[config.mk]
export PLATFORM = ihp-sg13g2
export DESIGN_NAME = serial_adder_ctrl_flat
export DESIGN_NICKNAME = d
export VERILOG_FILES = /design/src/rtl/serial_adder_ctrl_if.sv /design/src/rtl/serial_adder_ctrl.sv /design/src/flat_wrapper.sv
export SDC_FILE = /design/constraint.sdc
export NUM_CORES = 1
export LEC_CHECK = 0
export BUFFER_PORTS_ARGS = -buffer_cell sg13g2_buf_1
export CAP_MARGIN = 20
export CORE_UTILIZATION = 50
export DETAILED_ROUTE_END_ITERATION = 16
export GPL_ROUTABILITY_DRIVEN = 1
export PLACE_DENSITY = 0.74
export SKIP_LAST_GASP = 1
export SYNTH_ARGS = -nofsm -noshare
export SYNTH_HDL_FRONTEND = slang
export SYNTH_SLANG_ARGS = --single-unit
[constraint.sdc]
create_clock -name clk -period 1.4 [get_ports clk]
set_clock_uncertainty 0.2 [all_clocks]
set_input_delay 0.07 -clock clk [delete_from_list [all_inputs] [get_ports clk]]
set_output_delay 0.07 -clock clk [all_outputs]
set_load 0.05 [all_outputs]
[src/rtl/serial_adder_ctrl_if.sv]
`default_nettype none
// ============================================================================
// Module      : serial_adder_ctrl_if
// Description : Request/result bundle for the bit-serial adder controller.
//               The master issues start/a/b (and sub when built with
//               SERIAL_ADDER_SUB_EN); the slave returns busy/done/sum/carry_out.
// Revision    : 1.0 - initial release
// ============================================================================
interface serial_adder_ctrl_if #(
  parameter int WIDTH = 8
);
  logic             start;
  logic [WIDTH-1:0] a;
  logic [WIDTH-1:0] b;
`ifdef SERIAL_ADDER_SUB_EN
  logic             sub;
`endif
  logic             busy;
  logic             done;
  logic [WIDTH-1:0] sum;
  logic             carry_out;

`ifdef SERIAL_ADDER_SUB_EN
  modport master (output start, a, b, sub, input busy, done, sum, carry_out);
  modport slave  (input start, a, b, sub, output busy, done, sum, carry_out);
`else
  modport master (output start, a, b, input busy, done, sum, carry_out);
  modport slave  (input start, a, b, output busy, done, sum, carry_out);
`endif
endinterface
`default_nettype wire

[src/rtl/serial_adder_ctrl.sv]
`default_nettype none
// ============================================================================
// Module      : serial_adder_ctrl
// Description : Bit-serial adder. One full-adder cell (two half adders plus
//               an OR of their carries) is stepped over WIDTH cycles, LSB
//               first, with a carry flip-flop chaining the bits. Result and
//               final carry are registered out on entry to DONE and held
//               until the next result.
//               Optional macro SERIAL_ADDER_SUB_EN adds a 'sub' request bit
//               that computes a-b (B inverted, carry-in forced to 1).
// Revision    : 1.0 - initial release
// ============================================================================
module serial_adder_ctrl #(
  parameter int WIDTH = 8
) (
  input  logic                 clk,
  input  logic                 rst_n,
  serial_adder_ctrl_if.slave   bus
);

  localparam int              CW       = $clog2(WIDTH);
  localparam logic [CW-1:0]   LAST_BIT = CW'(WIDTH - 1);

  localparam logic [1:0] S_IDLE = 2'd0;
  localparam logic [1:0] S_RUN  = 2'd1;
  localparam logic [1:0] S_DONE = 2'd2;

  // Half-adder primitive: returns {carry, sum}
  function automatic logic [1:0] half_add(input logic x, input logic y);
    return {x & y, x ^ y};
  endfunction

  logic [1:0]       state_q, state_d;
  logic [WIDTH-1:0] opa_q, opa_d;
  logic [WIDTH-1:0] opb_q, opb_d;
  // Holds the WIDTH-1 most recently produced sum bits, newest at the MSB;
  // the final bit is merged in combinationally when the result is captured.
  logic [WIDTH-2:0] res_q, res_d;
  logic             carry_q, carry_d;
  logic [CW-1:0]    cnt_q, cnt_d;
  logic [WIDTH-1:0] sum_q, sum_d;
  logic             cout_q, cout_d;

  logic [1:0]       w_ha0, w_ha1;
  logic             w_cell_sum;
  logic             w_cell_carry;
  logic [WIDTH-1:0] w_res_shift;
  logic             w_sub;

`ifdef SERIAL_ADDER_SUB_EN
  assign w_sub = bus.sub;
`else
  assign w_sub = 1'b0;
`endif

  // Full-adder cell built from two half adders; carries combine with OR
  assign w_ha0        = half_add(opa_q[0], opb_q[0]);
  assign w_ha1        = half_add(w_ha0[0], carry_q);
  assign w_cell_sum   = w_ha1[0];
  assign w_cell_carry = w_ha0[1] | w_ha1[1];
  assign w_res_shift  = {w_cell_sum, res_q};

  // Next-state and datapath sequencing for IDLE/RUN/DONE
  always_comb begin
    state_d = state_q;
    opa_d   = opa_q;
    opb_d   = opb_q;
    res_d   = res_q;
    carry_d = carry_q;
    cnt_d   = cnt_q;
    sum_d   = sum_q;
    cout_d  = cout_q;
    case (state_q)
      S_IDLE: begin
        if (bus.start) begin
          state_d = S_RUN;
          opa_d   = bus.a;
          // Subtraction is a + ~b + 1: invert B and seed the carry with 1
          opb_d   = bus.b ^ {WIDTH{w_sub}};
          carry_d = w_sub;
          cnt_d   = '0;
        end
      end
      S_RUN: begin
        opa_d   = {1'b0, opa_q[WIDTH-1:1]};
        opb_d   = {1'b0, opb_q[WIDTH-1:1]};
        res_d   = w_res_shift[WIDTH-1:1];
        carry_d = w_cell_carry;
        cnt_d   = cnt_q + 1'b1;
        if (cnt_q == LAST_BIT) begin
          state_d = S_DONE;
          sum_d   = w_res_shift;
          cout_d  = w_cell_carry;
        end
      end
      S_DONE: begin
        state_d = S_IDLE;
      end
      default: begin
        state_d = S_IDLE;
      end
    endcase
  end

  // State and datapath registers, asynchronously cleared
  always_ff @(posedge clk or negedge rst_n) begin
    if (!rst_n) begin
      state_q <= S_IDLE;
      opa_q   <= '0;
      opb_q   <= '0;
      res_q   <= '0;
      carry_q <= 1'b0;
      cnt_q   <= '0;
      sum_q   <= '0;
      cout_q  <= 1'b0;
    end else begin
      state_q <= state_d;
      opa_q   <= opa_d;
      opb_q   <= opb_d;
      res_q   <= res_d;
      carry_q <= carry_d;
      cnt_q   <= cnt_d;
      sum_q   <= sum_d;
      cout_q  <= cout_d;
    end
  end

  assign bus.busy      = (state_q == S_RUN) || (state_q == S_DONE);
  assign bus.done      = (state_q == S_DONE);
  assign bus.sum       = sum_q;
  assign bus.carry_out = cout_q;

endmodule
`default_nettype wire

[src/flat_wrapper.sv]
// flat-port wrapper written by rule: the top's interface ports become plain ports
module serial_adder_ctrl_flat 
#(
  parameter int WIDTH = 8
)
  (clk, rst_n, bus_start, bus_a, bus_b, bus_busy, bus_done, bus_sum, bus_carry_out);
  serial_adder_ctrl_if #(.WIDTH(WIDTH)) bus_i ();
  input  logic clk;
  input  logic rst_n;
  input wire logic [$bits(bus_i.start)-1:0] bus_start;
  input wire logic [$bits(bus_i.a)-1:0] bus_a;
  input wire logic [$bits(bus_i.b)-1:0] bus_b;
  output wire logic [$bits(bus_i.busy)-1:0] bus_busy;
  output wire logic [$bits(bus_i.done)-1:0] bus_done;
  output wire logic [$bits(bus_i.sum)-1:0] bus_sum;
  output wire logic [$bits(bus_i.carry_out)-1:0] bus_carry_out;
  assign bus_i.start = bus_start;
  assign bus_i.a = bus_a;
  assign bus_i.b = bus_b;
  assign bus_busy = bus_i.busy;
  assign bus_done = bus_i.done;
  assign bus_sum = bus_i.sum;
  assign bus_carry_out = bus_i.carry_out;
  serial_adder_ctrl #(.WIDTH(WIDTH)) u_core (.clk(clk), .rst_n(rst_n), .bus(bus_i));
endmodule
### After elaboration in Yosys (flattened, before gate mapping)

Index checks and enable logic that the tools add are counted.

| storage, ports and cells | value |
|---|---|
| logic and storage cells | 36 |
| input port bits | 19 |
| output and inout port bits | 11 |
| register bits | 38 |

| cells by class | value |
|---|---|
| equality and inequality tests | 5 |
| reductions and logical operators | 6 |
| mux-type cells | 11 |
| bitwise logic cells | 5 |
| add/sub/neg operators | 1 |

Operator list:

| kind | number |
|---|---|
| 8-bit case mux with 2 select lines | 2 |
| 8-bit 2-to-1 mux | 2 |
| 3-bit case mux with 2 select lines | 1 |
| 2-bit AND reduction | 3 |
| 2-bit 2-to-1 mux | 2 |
| 2-bit case mux with 2 select lines | 1 |
| 3-bit by 1-bit adder with 3-bit output (second input constant) | 1 |
| 3-bit == test (second input constant) | 1 |
| 3-bit 2-to-1 mux | 1 |
| 1-bit bitwise AND | 2 |
| 2-bit by 1-bit == test with 1-bit output (second input constant) | 1 |
| 2-bit == test (second input constant) | 1 |
| 2-bit logical NOT | 1 |
| 2-bit by 1-bit inequality test with 1-bit output (second input constant) | 1 |
| 2-bit inequality test (second input constant) | 1 |
| 1-bit case mux with 2 select lines | 1 |
| 2-bit nonzero test | 1 |
| 1-bit bitwise XOR | 2 |
| 1-bit logical OR | 1 |
| 1-bit 2-to-1 mux | 1 |
| 1-bit bitwise OR | 1 |

### Depth between registers and ports, before layout

Gate-level depths: netlist of run 1.

| depth | value |
|---|---|
| depth after elaboration | 4 |
| depth in mapped cells | 6 |
| gate-level depth less buffers | 4 |

### Least setup slack after synthesis of run 1

Ideal clock, no wire load.

| path | value |
|---|---|
| path type | register -> output |
| start | register u_core.state_q[1] |
| end | output bus_busy |
| arrival time | 0.900 ns |
| slack | 0.230 ns |
| stages on the path, launching flop included | 4 |
| cell sequence | dfrbpq_1 > inv_1 > nor2_1 > nand2b_1 |

| on the way | value |
|---|---|
| longest elaborated chain between the ends | 2 |

RTL lines:

| what | line | text |
|---|---|---|
| start, declared | serial_adder_ctrl.sv:33 | `logic [1:0] state_q, state_d;` |
| start signal, assigned | serial_adder_ctrl.sv:117 | `state_q <= state_d;` |
| 2-bit == test | n/a |  |
| net bus_done | flat_wrapper.sv:14 | `output wire logic [$bits(bus_i.done)-1:0] bus_done;` |
| 1-bit logical OR | serial_adder_ctrl.sv:128 | `assign bus.busy = (state_q == S_RUN) \|\| (state_q == S_DONE);` |
| end, declared | flat_wrapper.sv:13 | `output wire logic [$bits(bus_i.busy)-1:0] bus_busy;` |

The timed path passes the listed nets, and every way through them passes these cells.

### Final worst setup path of run 1

| path | value |
|---|---|
| start | input bus_start |
| end | register u_core.opb_q[7] |

| on the way | value |
|---|---|
| longest elaborated chain between the ends | 2 |

RTL lines:

| what | line | text |
|---|---|---|
| start, declared | flat_wrapper.sv:10 | `input wire logic [$bits(bus_i.start)-1:0] bus_start;` |
| 2-bit inequality test (no line) | n/a |  |
| 2-bit AND reduction (no line) | n/a |  |
| end signal, assigned | serial_adder_ctrl.sv:119 | `opb_q <= opb_d;` |
| end, declared | serial_adder_ctrl.sv:35 | `logic [WIDTH-1:0] opb_q, opb_d;` |

No other way between the ends.
A chain may end at the register's enable or synchronous reset.

==> results of run 1 <==
synth_stat cells:
library cell	instances	area, sq um
buf_1	2	14.5
nand3_1	1	9.07
nand4_1	2	21.8
a22oi_1	3	32.5
buf_4	2	29.0
nor2_1	3	21.8
mux2_1	41	744
xnor2_1	2	29.0
inv_1	5	27.2
buf_2	2	18.1
o21ai_1	8	72.6
nor2b_2	1	12.7
a21o_1	1	12.7
mux2_2	3	59.9
nand2_1	4	29.0
a21oi_1	1	9.07
dfrbpq_1	38	1860
nand2b_1	2	18.1
nor2b_1	2	18.1
routing by layer:
layer	up-vias	routed length [um]	track usage, %
Metal4	0	122	0
Metal2	515	2830	15.5
Metal1	601	-	-
Metal3	22	1920	8.55
Metal5	-	0	0
logic make-up (layout without fill, tap and decap cells):
| group | count (synthesis) | in the layout | share of synthesized area [%] |
|---|---|---|---|
| buf+inv | 11 | 79 | 2.92 |
| compound gates | 13 | 13 | 4.17 |
| xor+xnor | 2 | 2 | 0.955 |
| simple gates | 15 | 15 | 4.30 |
| flops | 38 | 38 | 61.2 |
| mux | 44 | 44 | 26.4 |
critical path, stage by stage:
cell           delay (ns)
dlygate4sd3_1        0.34
buf_1                0.09
inv_1                0.05
nor2_1               0.08
a22oi_1              0.07
dlygate4sd3_1        0.40
o21ai_1              0.09
final cells by class:
class                      count  area, sq um  share of cell area (%)
sequential                    38         1860                    49.4
clock buffer                   9          131                    3.47
clock inverter                 2         10.9                   0.289
inverter                       5         27.2                   0.723
multi-input combinational     74         1090                    28.9
timing repair buffer          63          646                    17.1
sequential cells by signal, indices dropped and copies added, names as in the netlist:
name,cells
u_core.opb_q,8
u_core.res_q,7
u_core.bus.carry_out,1
u_core.cnt_q,3
u_core.state_q,2
u_core.bus.sum,8
u_core.carry_q,1
u_core.opa_q,8
power breakdown:
group | internal, W | total [W] | switching [W]
registers | 0.00214 | 0.00235 | 0.000211
clock network | 0.000240 | 0.000480 | 0.000240
logic | 0.000698 | 0.00131 | 0.000608
what timing repair did:
| action | 4_1_cts | 5_1_grt |
|---|---|---|
| endpoints found under the setup margin | 0 | 0 |
| hold buffers | 19 | 0 |
| endpoints found under the hold margin | 18 | 0 |
path summary, 6_finish.rpt:
| check | to | slack [ns] | cells past startpoint |
|---|---|---|---|
| max in group asynchronous | u_core.state_q[0] | 0.39 | 3 |
| min in group asynchronous | u_core.res_q[1] | 0.30 | 2 |
| worst max-delay path | u_core.opb_q[7] | 0.1 | 7 |
| worst min-delay path | u_core.bus.carry_out | 0.09 | 2 |
| worst max register to register | u_core.bus.sum[3] | 0.16 | 4 |
| worst min register to register | u_core.bus.carry_out | 0.09 | 2 |
metrics by stage:
| step | utilization, % | setup slack (ns) | hold slack [ns] | power [W] | instances |
|---|---|---|---|---|---|
| after floorplan | - | 0.230 | -0.0330 | 0.00334 | 123 |
| after detailed placement | 56.7 | 0.162 | 0.0837 | 0.00365 | 161 |
| after global routing | 64.5 | 0.0415 | 0.109 | 0.00434 | 191 |
| after global placement | 56.7 | 0.199 | 0.0754 | 0.00359 | 161 |
| after CTS | 64.5 | 0.130 | 0.0947 | 0.00416 | 191 |
| final | 64.5 | 0.0963 | 0.0945 | 0.00414 | 191 |
==> results.ini, run 1 <==
[setup_path]
cp.arrival_ns = 1.19
rr_startpoint = u_core.state_q[0]
worstSetupStartpointType = input port
crit_fanout = 2
critPathCaptureType = flop
worst_ep_required_time_ns = 1.29
crit_start = bus_start
crit_type = input port to flop

[flow_run]
maxCapViolCount = 0

[sta]
finalSetupViolations = 0
rsz0062_at_grt = false
finalSetupTns_ns = 0
drv_fanout = 0
post-route-period-util_pct = 93.1
slew_headroom_pct = 90.2
drv_slew = 0
timing_hold_violations_final = 0
min_period_ns = 1.30
worstMarginPinSlew_ns = 0.245
fmax_mhz = 767

[cells_and_area]
nNetsFinal = 210
final_common_cell = buf_1
fin_area_sq_um = 3770
final_cell_mix = buf_1 (43), mux2_1 (41), dfrbpq_1 (38)
drive_gt1_share_pct = 7.33
area_growth_pct = 23.9
fillers = 279
diodes = 0

[logic_synthesis]
synth_cells = 123
ys_seq_area_share_pct = 61.2
synth_warnings = 1
syn_area_sq_um = 3040
syn-num-nets = 142
avgSynthCellArea_sq_um = 24.7
ys_ff_latch = 38
synth_cell_types = 19

[global_routing]
grt_use_total_pct = 5.81
grt_antenna_before_repair = 0
grt_overflow = 0
grt_max_degree = 9
grt_pass1_vias = 1242
grt_pass1_wl_um = 7990

[route]
wirelength_um = 4880
num_vias = 1138
route.detailed.drc = 0
drtIter0Drc = 60
via_per_inst = 5.96
first_pass_iters = 4
wl_per_cell_um = 25.5
antenna_left = 0

[clock_network]
cts.path.max_buffers = 2
insertion_delay_ns = 0.22
htreeDepth = 3
ctsResizeCount = 0
cts_buffers = 9
cts_tree = built
cts_setup_buffers = 0
clkTransAtPathRegs_ns = 0.04
numClockSinks = 38
cts-root-buf = buf_4

[die]
core.rowCount = 20
die_y_um = 113
die_x_um = 113
n_tap_cell = 0
start_util_pct = 52.0
core_sq_um = 5840
die-area_sq_um = 12800
pin_count = 30

[placement]
gp_congestion = 0.455
dp_hpwl_um = 3540
placed_cell_area_sq_um = 3310
port_buffers = 29

[hold_path]
hold_class = flop to flop
hold_start = u_core.bus.carry_out

[pwr]
ir_drop_v = 0.00843
p_per_area_nw_per_um2 = 1100
p_leak_nw = 156

[outcome]
status = finished clean

Note: power is estimated with default switching activity, not from simulation.
==> run 2: changes to the inputs <==
- SETUP_SLACK_MARGIN: not set -> 0.15
==> results.ini, run 2 (synthesis results as in run 1) <==
[placement]
gp_congestion = 0.455  ; unchanged
placed_cells = 161  ; unchanged
port_buffers = 29  ; unchanged
placed_cell_area_sq_um = 3310  ; unchanged
dp_hpwl_um = 3540  ; unchanged

[pwr]
p_leak_nw = 155  ; -0.56%
total_power_w = 0.00416  ; +0.52%
ir_drop_v = 0.00826  ; -2.0%
p_per_area_nw_per_um2 = 1100  ; +0.18%

[die]
n_tap_cell = 0  ; unchanged
core_sq_um = 5840  ; unchanged
core.rowCount = 20  ; unchanged
die-area_sq_um = 12800  ; unchanged
die_y_um = 113  ; unchanged
die_x_um = 113  ; unchanged
pin_count = 30  ; unchanged
start_util_pct = 52.0  ; unchanged

[global_routing]
grt_use_total_pct = 5.86  ; +0.058 points
grt_overflow = 0  ; unchanged
grt_max_degree = 9  ; unchanged
grt_antenna_before_repair = 0  ; unchanged
grt_pass1_wl_um = 8050  ; +0.71%
grt_pass1_vias = 1240  ; -0.16%

[route]
num_vias = 1132  ; -0.53%
drtIter0Drc = 74  ; +23%
wl_per_cell_um = 25.7  ; +0.87%
wirelength_um = 4940  ; +1.4%
antenna_left = 0  ; unchanged
wirelength_metal2_um = 2910  ; +3.0%
routed-wl-metal3_um = 1910  ; -0.47%
first_pass_iters = 4  ; unchanged
via_per_inst = 5.90  ; -1.0%
metal4_length_um = 114  ; -6.6%
route.detailed.drc = 0  ; unchanged

[clock_network]
numClockSinks = 38  ; unchanged
htreeDepth = 3  ; unchanged
clkTransAtPathRegs_ns = 0.04  ; about the same
cts-root-buf = buf_4
cts_tree = built
cts.path.max_buffers = 2  ; unchanged
insertion_delay_ns = 0.22  ; about the same
cts_buffers = 9  ; unchanged

[sta]
slew_headroom_pct = 90.1  ; -0.094 points
drv_fanout = 0  ; unchanged
timing.hold.ws_ns = -0.0382  ; -0.133 ns
fmax_mhz = 839  ; +9.4%
post-route-period-util_pct = 85.1  ; -8.0 points
min_period_ns = 1.19  ; -0.112 ns
finalSetupTns_ns = 0  ; unchanged
rsz0062_at_grt = false
timing_hold_violations_final = 1  ; +1
worstMarginPinSlew_ns = 0.247  ; +0.00235 ns
finalSetupViolations = 0  ; unchanged
drv_slew = 0  ; unchanged

[setup_path]
reg2regPathDepth = 4  ; unchanged
endpoint = u_core.bus.sum[3]
cp.arrival_ns = 1.09  ; -0.10 ns
rr_startpoint = u_core.state_q[0]
worst_ep_required_time_ns = 1.30  ; about the same
worstSetupStartpointType = flop
critPathCaptureType = flop
crit_type = flop to flop
rrSetupSlack_ns = 0.21  ; +0.05 ns
crit_start = u_core.state_q[0]
crit_fanout = 8  ; +6
rr_endpoint = u_core.bus.sum[3]

[cells_and_area]
fin_area_sq_um = 3780  ; +0.34%
nNetsFinal = 211  ; +0.48%
drive_gt1_share_pct = 10.4  ; +3.1 points
area_growth_pct = 24.3
stdcell_count = 192  ; +0.52%
final_cell_mix = mux2_1 (41), buf_1 (41), dfrbpq_1 (37)
utilization_pct = 64.7  ; +0.22 points
diodes = 0  ; unchanged

[outcome]
status = finished with violations
violations = negative hold slack

[hold_path]
hold_class = input port to flop

[flow_run]
maxCapViolCount = 0  ; unchanged

==> run 2: area by class of cell <==
class	count	area [sq um]
Clock buffer	9	131
Clock inverter	2	10.9
Fill cell	281	2060
Inverter	5	27.2
Multi-Input combinational cell	74	1100
Sequential cell	38	1860
Timing Repair Buffer	64	651
==> run 2: where the power goes <==
part	switching [W]	internal, W
clock network	0.000238	0.000240
logic	0.000615	0.000714
registers	0.000211	0.00214
==> run 2: per-stage QoR <==
step	hold WS, ns	setup WS [ns]
final	-0.0382	0.209
after global routing	0.0482	0.140
after CTS	0.0333	0.153
after detailed placement	0.0837	0.162
after global placement	0.0754	0.199
after floorplan	-0.0330	0.230
==> run 2: what timing repair did <==
action / CTS / global route
gates cloned: 0 / 0
hold buffers: 19 / 0
endpoints found under the hold margin: 18 / 0
resized for setup: 1 / 5
setup endpoints to repair: 1 / 19
setup buffers: 0 / 2
==> run 2: how the worst min path moves through the flow <==
stage / start / to / slack, ns / depth (start not counted)
6_report: bus_start / u_core.opb_q[7] / -0.04 / 4
2_1_floorplan: rst_n / u_core.bus.carry_out / -0.03 / 0
5_1_grt: bus_start / u_core.opb_q[7] / 0.05 / 4
3_5_place_dp: u_core.bus.carry_out / u_core.bus.carry_out / 0.08 / 2
4_1_cts: bus_start / u_core.state_q[0] / 0.03 / 4
3_3_place_gp: u_core.bus.carry_out / u_core.bus.carry_out / 0.08 / 2
==> run 2: layer usage <==
metal   vias up  part of all wire, %  track usage [%]
Metal1      603                    -                -
Metal2      511                   59             16.0
Metal3       18                   39             8.40
Metal4        0                  2.3                0
Metal5        -                    0                0
==> run 2: critical path, cell delays in order (launching register included) <==
cell,delay [ns]
dfrbpq_1,0.26
nor2b_2,0.16
nand4_1,0.15
buf_2,0.15
mux2_1,0.15
==> run 3: changes to the inputs <==
- CORE_ASPECT_RATIO: not set -> 0.75
- REMOVE_ABC_BUFFERS: not set -> 1
==> results.ini, run 3 (synthesis results as in run 1) <==
[outcome]
status = finished clean

[die]
pin_count = 30  ; unchanged
die-area_sq_um = 12800  ; +0.45%
core_sq_um = 5770  ; -1.3%
n_tap_cell = 0  ; unchanged
start_util_pct = 52.7  ; +0.67 points
die_y_um = 103  ; -9.2%
die_x_um = 125  ; +11%
core.rowCount = 17  ; -15%

[hold_path]
worstHoldPathCells = 5  ; +1
hold_start = bus_start
hold_class = input port to flop
hold_end = u_core.cnt_q[0]

[route]
wl_per_cell_um = 25.4  ; -1.3%
via_per_inst = 5.69  ; -3.4%
num_vias = 1099  ; -2.9%
wirelength_um = 4900  ; -0.83%
first_pass_iters = 4  ; unchanged
route.detailed.drc = 0  ; unchanged
drtIter0Drc = 95  ; +28%
antenna_left = 0  ; unchanged

[setup_path]
crit_cells = 4  ; unchanged
crit_path_cell_trace = o21ai_1 > buf_1 > buf_1 > mux2_1
crit_family = buffers and inverters
reg2regPathDepth = 4  ; unchanged
slowest_delay_ns = 0.23  ; -0.03 ns
crit_top_cell = buf_1
crit_type = flop to flop
rr_startpoint = u_core.state_q[0]
crit_fanout = 8  ; unchanged
rr_endpoint = u_core.opb_q[6]
critPathCaptureType = flop
worstSetupStartpointType = flop
critPathBufInv = 2  ; +1
rrSetupSlack_ns = 0.20  ; about the same
cpMaxStageDelayCell = dfrbpq_2
cp.arrival_ns = 1.11  ; +0.02 ns
worst_ep_required_time_ns = 1.30  ; about the same

[clock_network]
clkTransAtPathRegs_ns = 0.04  ; about the same
cts_tree = built
numClockSinks = 38  ; unchanged
cts_buffers = 9  ; unchanged
cts-root-buf = buf_4
htreeDepth = 3  ; unchanged
cts.path.max_buffers = 2  ; unchanged
insertion_delay_ns = 0.22  ; about the same

[global_routing]
grt_pass1_wl_um = 8080  ; +0.36%
grt_overflow = 0  ; unchanged
grt_use_total_pct = 5.78  ; -0.084 points
grt_pass1_vias = 1252  ; +0.97%
grt_max_degree = 9  ; unchanged
grt_antenna_before_repair = 0  ; unchanged

[sta]
rsz0062_at_grt = false
finalSetupTns_ns = 0  ; unchanged
worstMarginPinSlew_ns = 0.230  ; -0.0175 ns
timing_hold_violations_final = 0  ; -1
drv_slew = 0  ; unchanged
finalSetupViolations = 0  ; unchanged
drv_fanout = 0  ; unchanged
min_period_ns = 1.20  ; +0.00955 ns
fmax_mhz = 833  ; -0.80%
slew_headroom_pct = 90.8  ; +0.70 points
post-route-period-util_pct = 85.8  ; +0.68 points

[flow_run]
maxCapViolCount = 0  ; unchanged

[cells_and_area]
diodes = 0  ; unchanged
fillers = 278  ; -1.1%
stdcell_count = 193  ; +0.52%
final_common_cell = mux2_1
nNetsFinal = 212  ; +0.47%
final_cell_mix = mux2_1 (41), buf_1 (40), dfrbpq_1 (36)
area_growth_pct = 24.6
drive_gt1_share_pct = 11.4  ; +0.98 points

[pwr]
p_per_area_nw_per_um2 = 1090  ; -0.85%
ir_drop_v = 0.00556  ; -33%
p_leak_nw = 149  ; -3.9%

[placement]
gp_congestion = 0.507  ; +11%
dp_hpwl_um = 3440  ; -2.7%
placed_cells = 162  ; +0.62%
port_buffers = 29  ; unchanged

-- run 3: timing repair --
action	CTS	global route
setup endpoints to repair	3	21
hold buffers	19	0
resized for setup	3	4
pin swaps	0	0
setup buffers	0	1
hold endpoints to repair	19	0
-- run 3: per-stage QoR --
step                      util [%]  area, sq um  hold slack (ns)  total power (W)  setup WS [ns]
after floorplan                  -         2980          -0.0330          0.00333         -0.130
after global placement        57.4         3310           0.0801          0.00358          0.179
after detailed placement      57.4         3310           0.0956          0.00363          0.135
after CTS                     65.3         3770           0.0488          0.00415          0.131
after global routing          65.7         3790           0.0721          0.00435          0.145
final                         65.7         3790           0.0645          0.00414          0.199
-- run 3: cell type report --
| type | instances | area, sq um | share of cell area [%] |
|---|---|---|---|
| flip-flops and latches | 38 | 1870 | 49.2 |
| repair buffers | 65 | 660 | 17.4 |
| clock inverters | 2 | 10.9 | 0.287 |
| multi-input cells | 74 | 1100 | 28.9 |
| inverters | 5 | 27.2 | 0.718 |
| clock buffers | 9 | 131 | 3.45 |
-- run 3: where the power goes --
part	switching [W]	internal (W)
clock network	0.000234	0.000239
logic	0.000599	0.000704
registers	0.000215	0.00215
-- run 3: worst max path at each step --
stage | endpoint | startpoint | slack, ns
global placement | u_core.bus.carry_out | u_core.state_q[0] | 0.18
detailed placement | u_core.bus.carry_out | u_core.state_q[0] | 0.13
floorplan | u_core.opa_q[0] | u_core.state_q[0] | -0.13
CTS | bus_busy | u_core.state_q[0] | 0.13
global route | u_core.bus.sum[4] | u_core.state_q[0] | 0.15
finish | u_core.opb_q[6] | u_core.state_q[0] | 0.20
-- run 3: worst reg2reg max path: stages (launching register included) --
cell      delay [ns]
dfrbpq_2        0.23
o21ai_1         0.14
buf_1           0.16
buf_1           0.16
mux2_1          0.19
-- run 3: per-layer routing --
metal	track usage, %	up-vias	wire (um)
Metal1	-	605	-
Metal2	15.4	486	2780
Metal3	8.54	8	2060
Metal4	0	0	64
Metal5	0	-	0
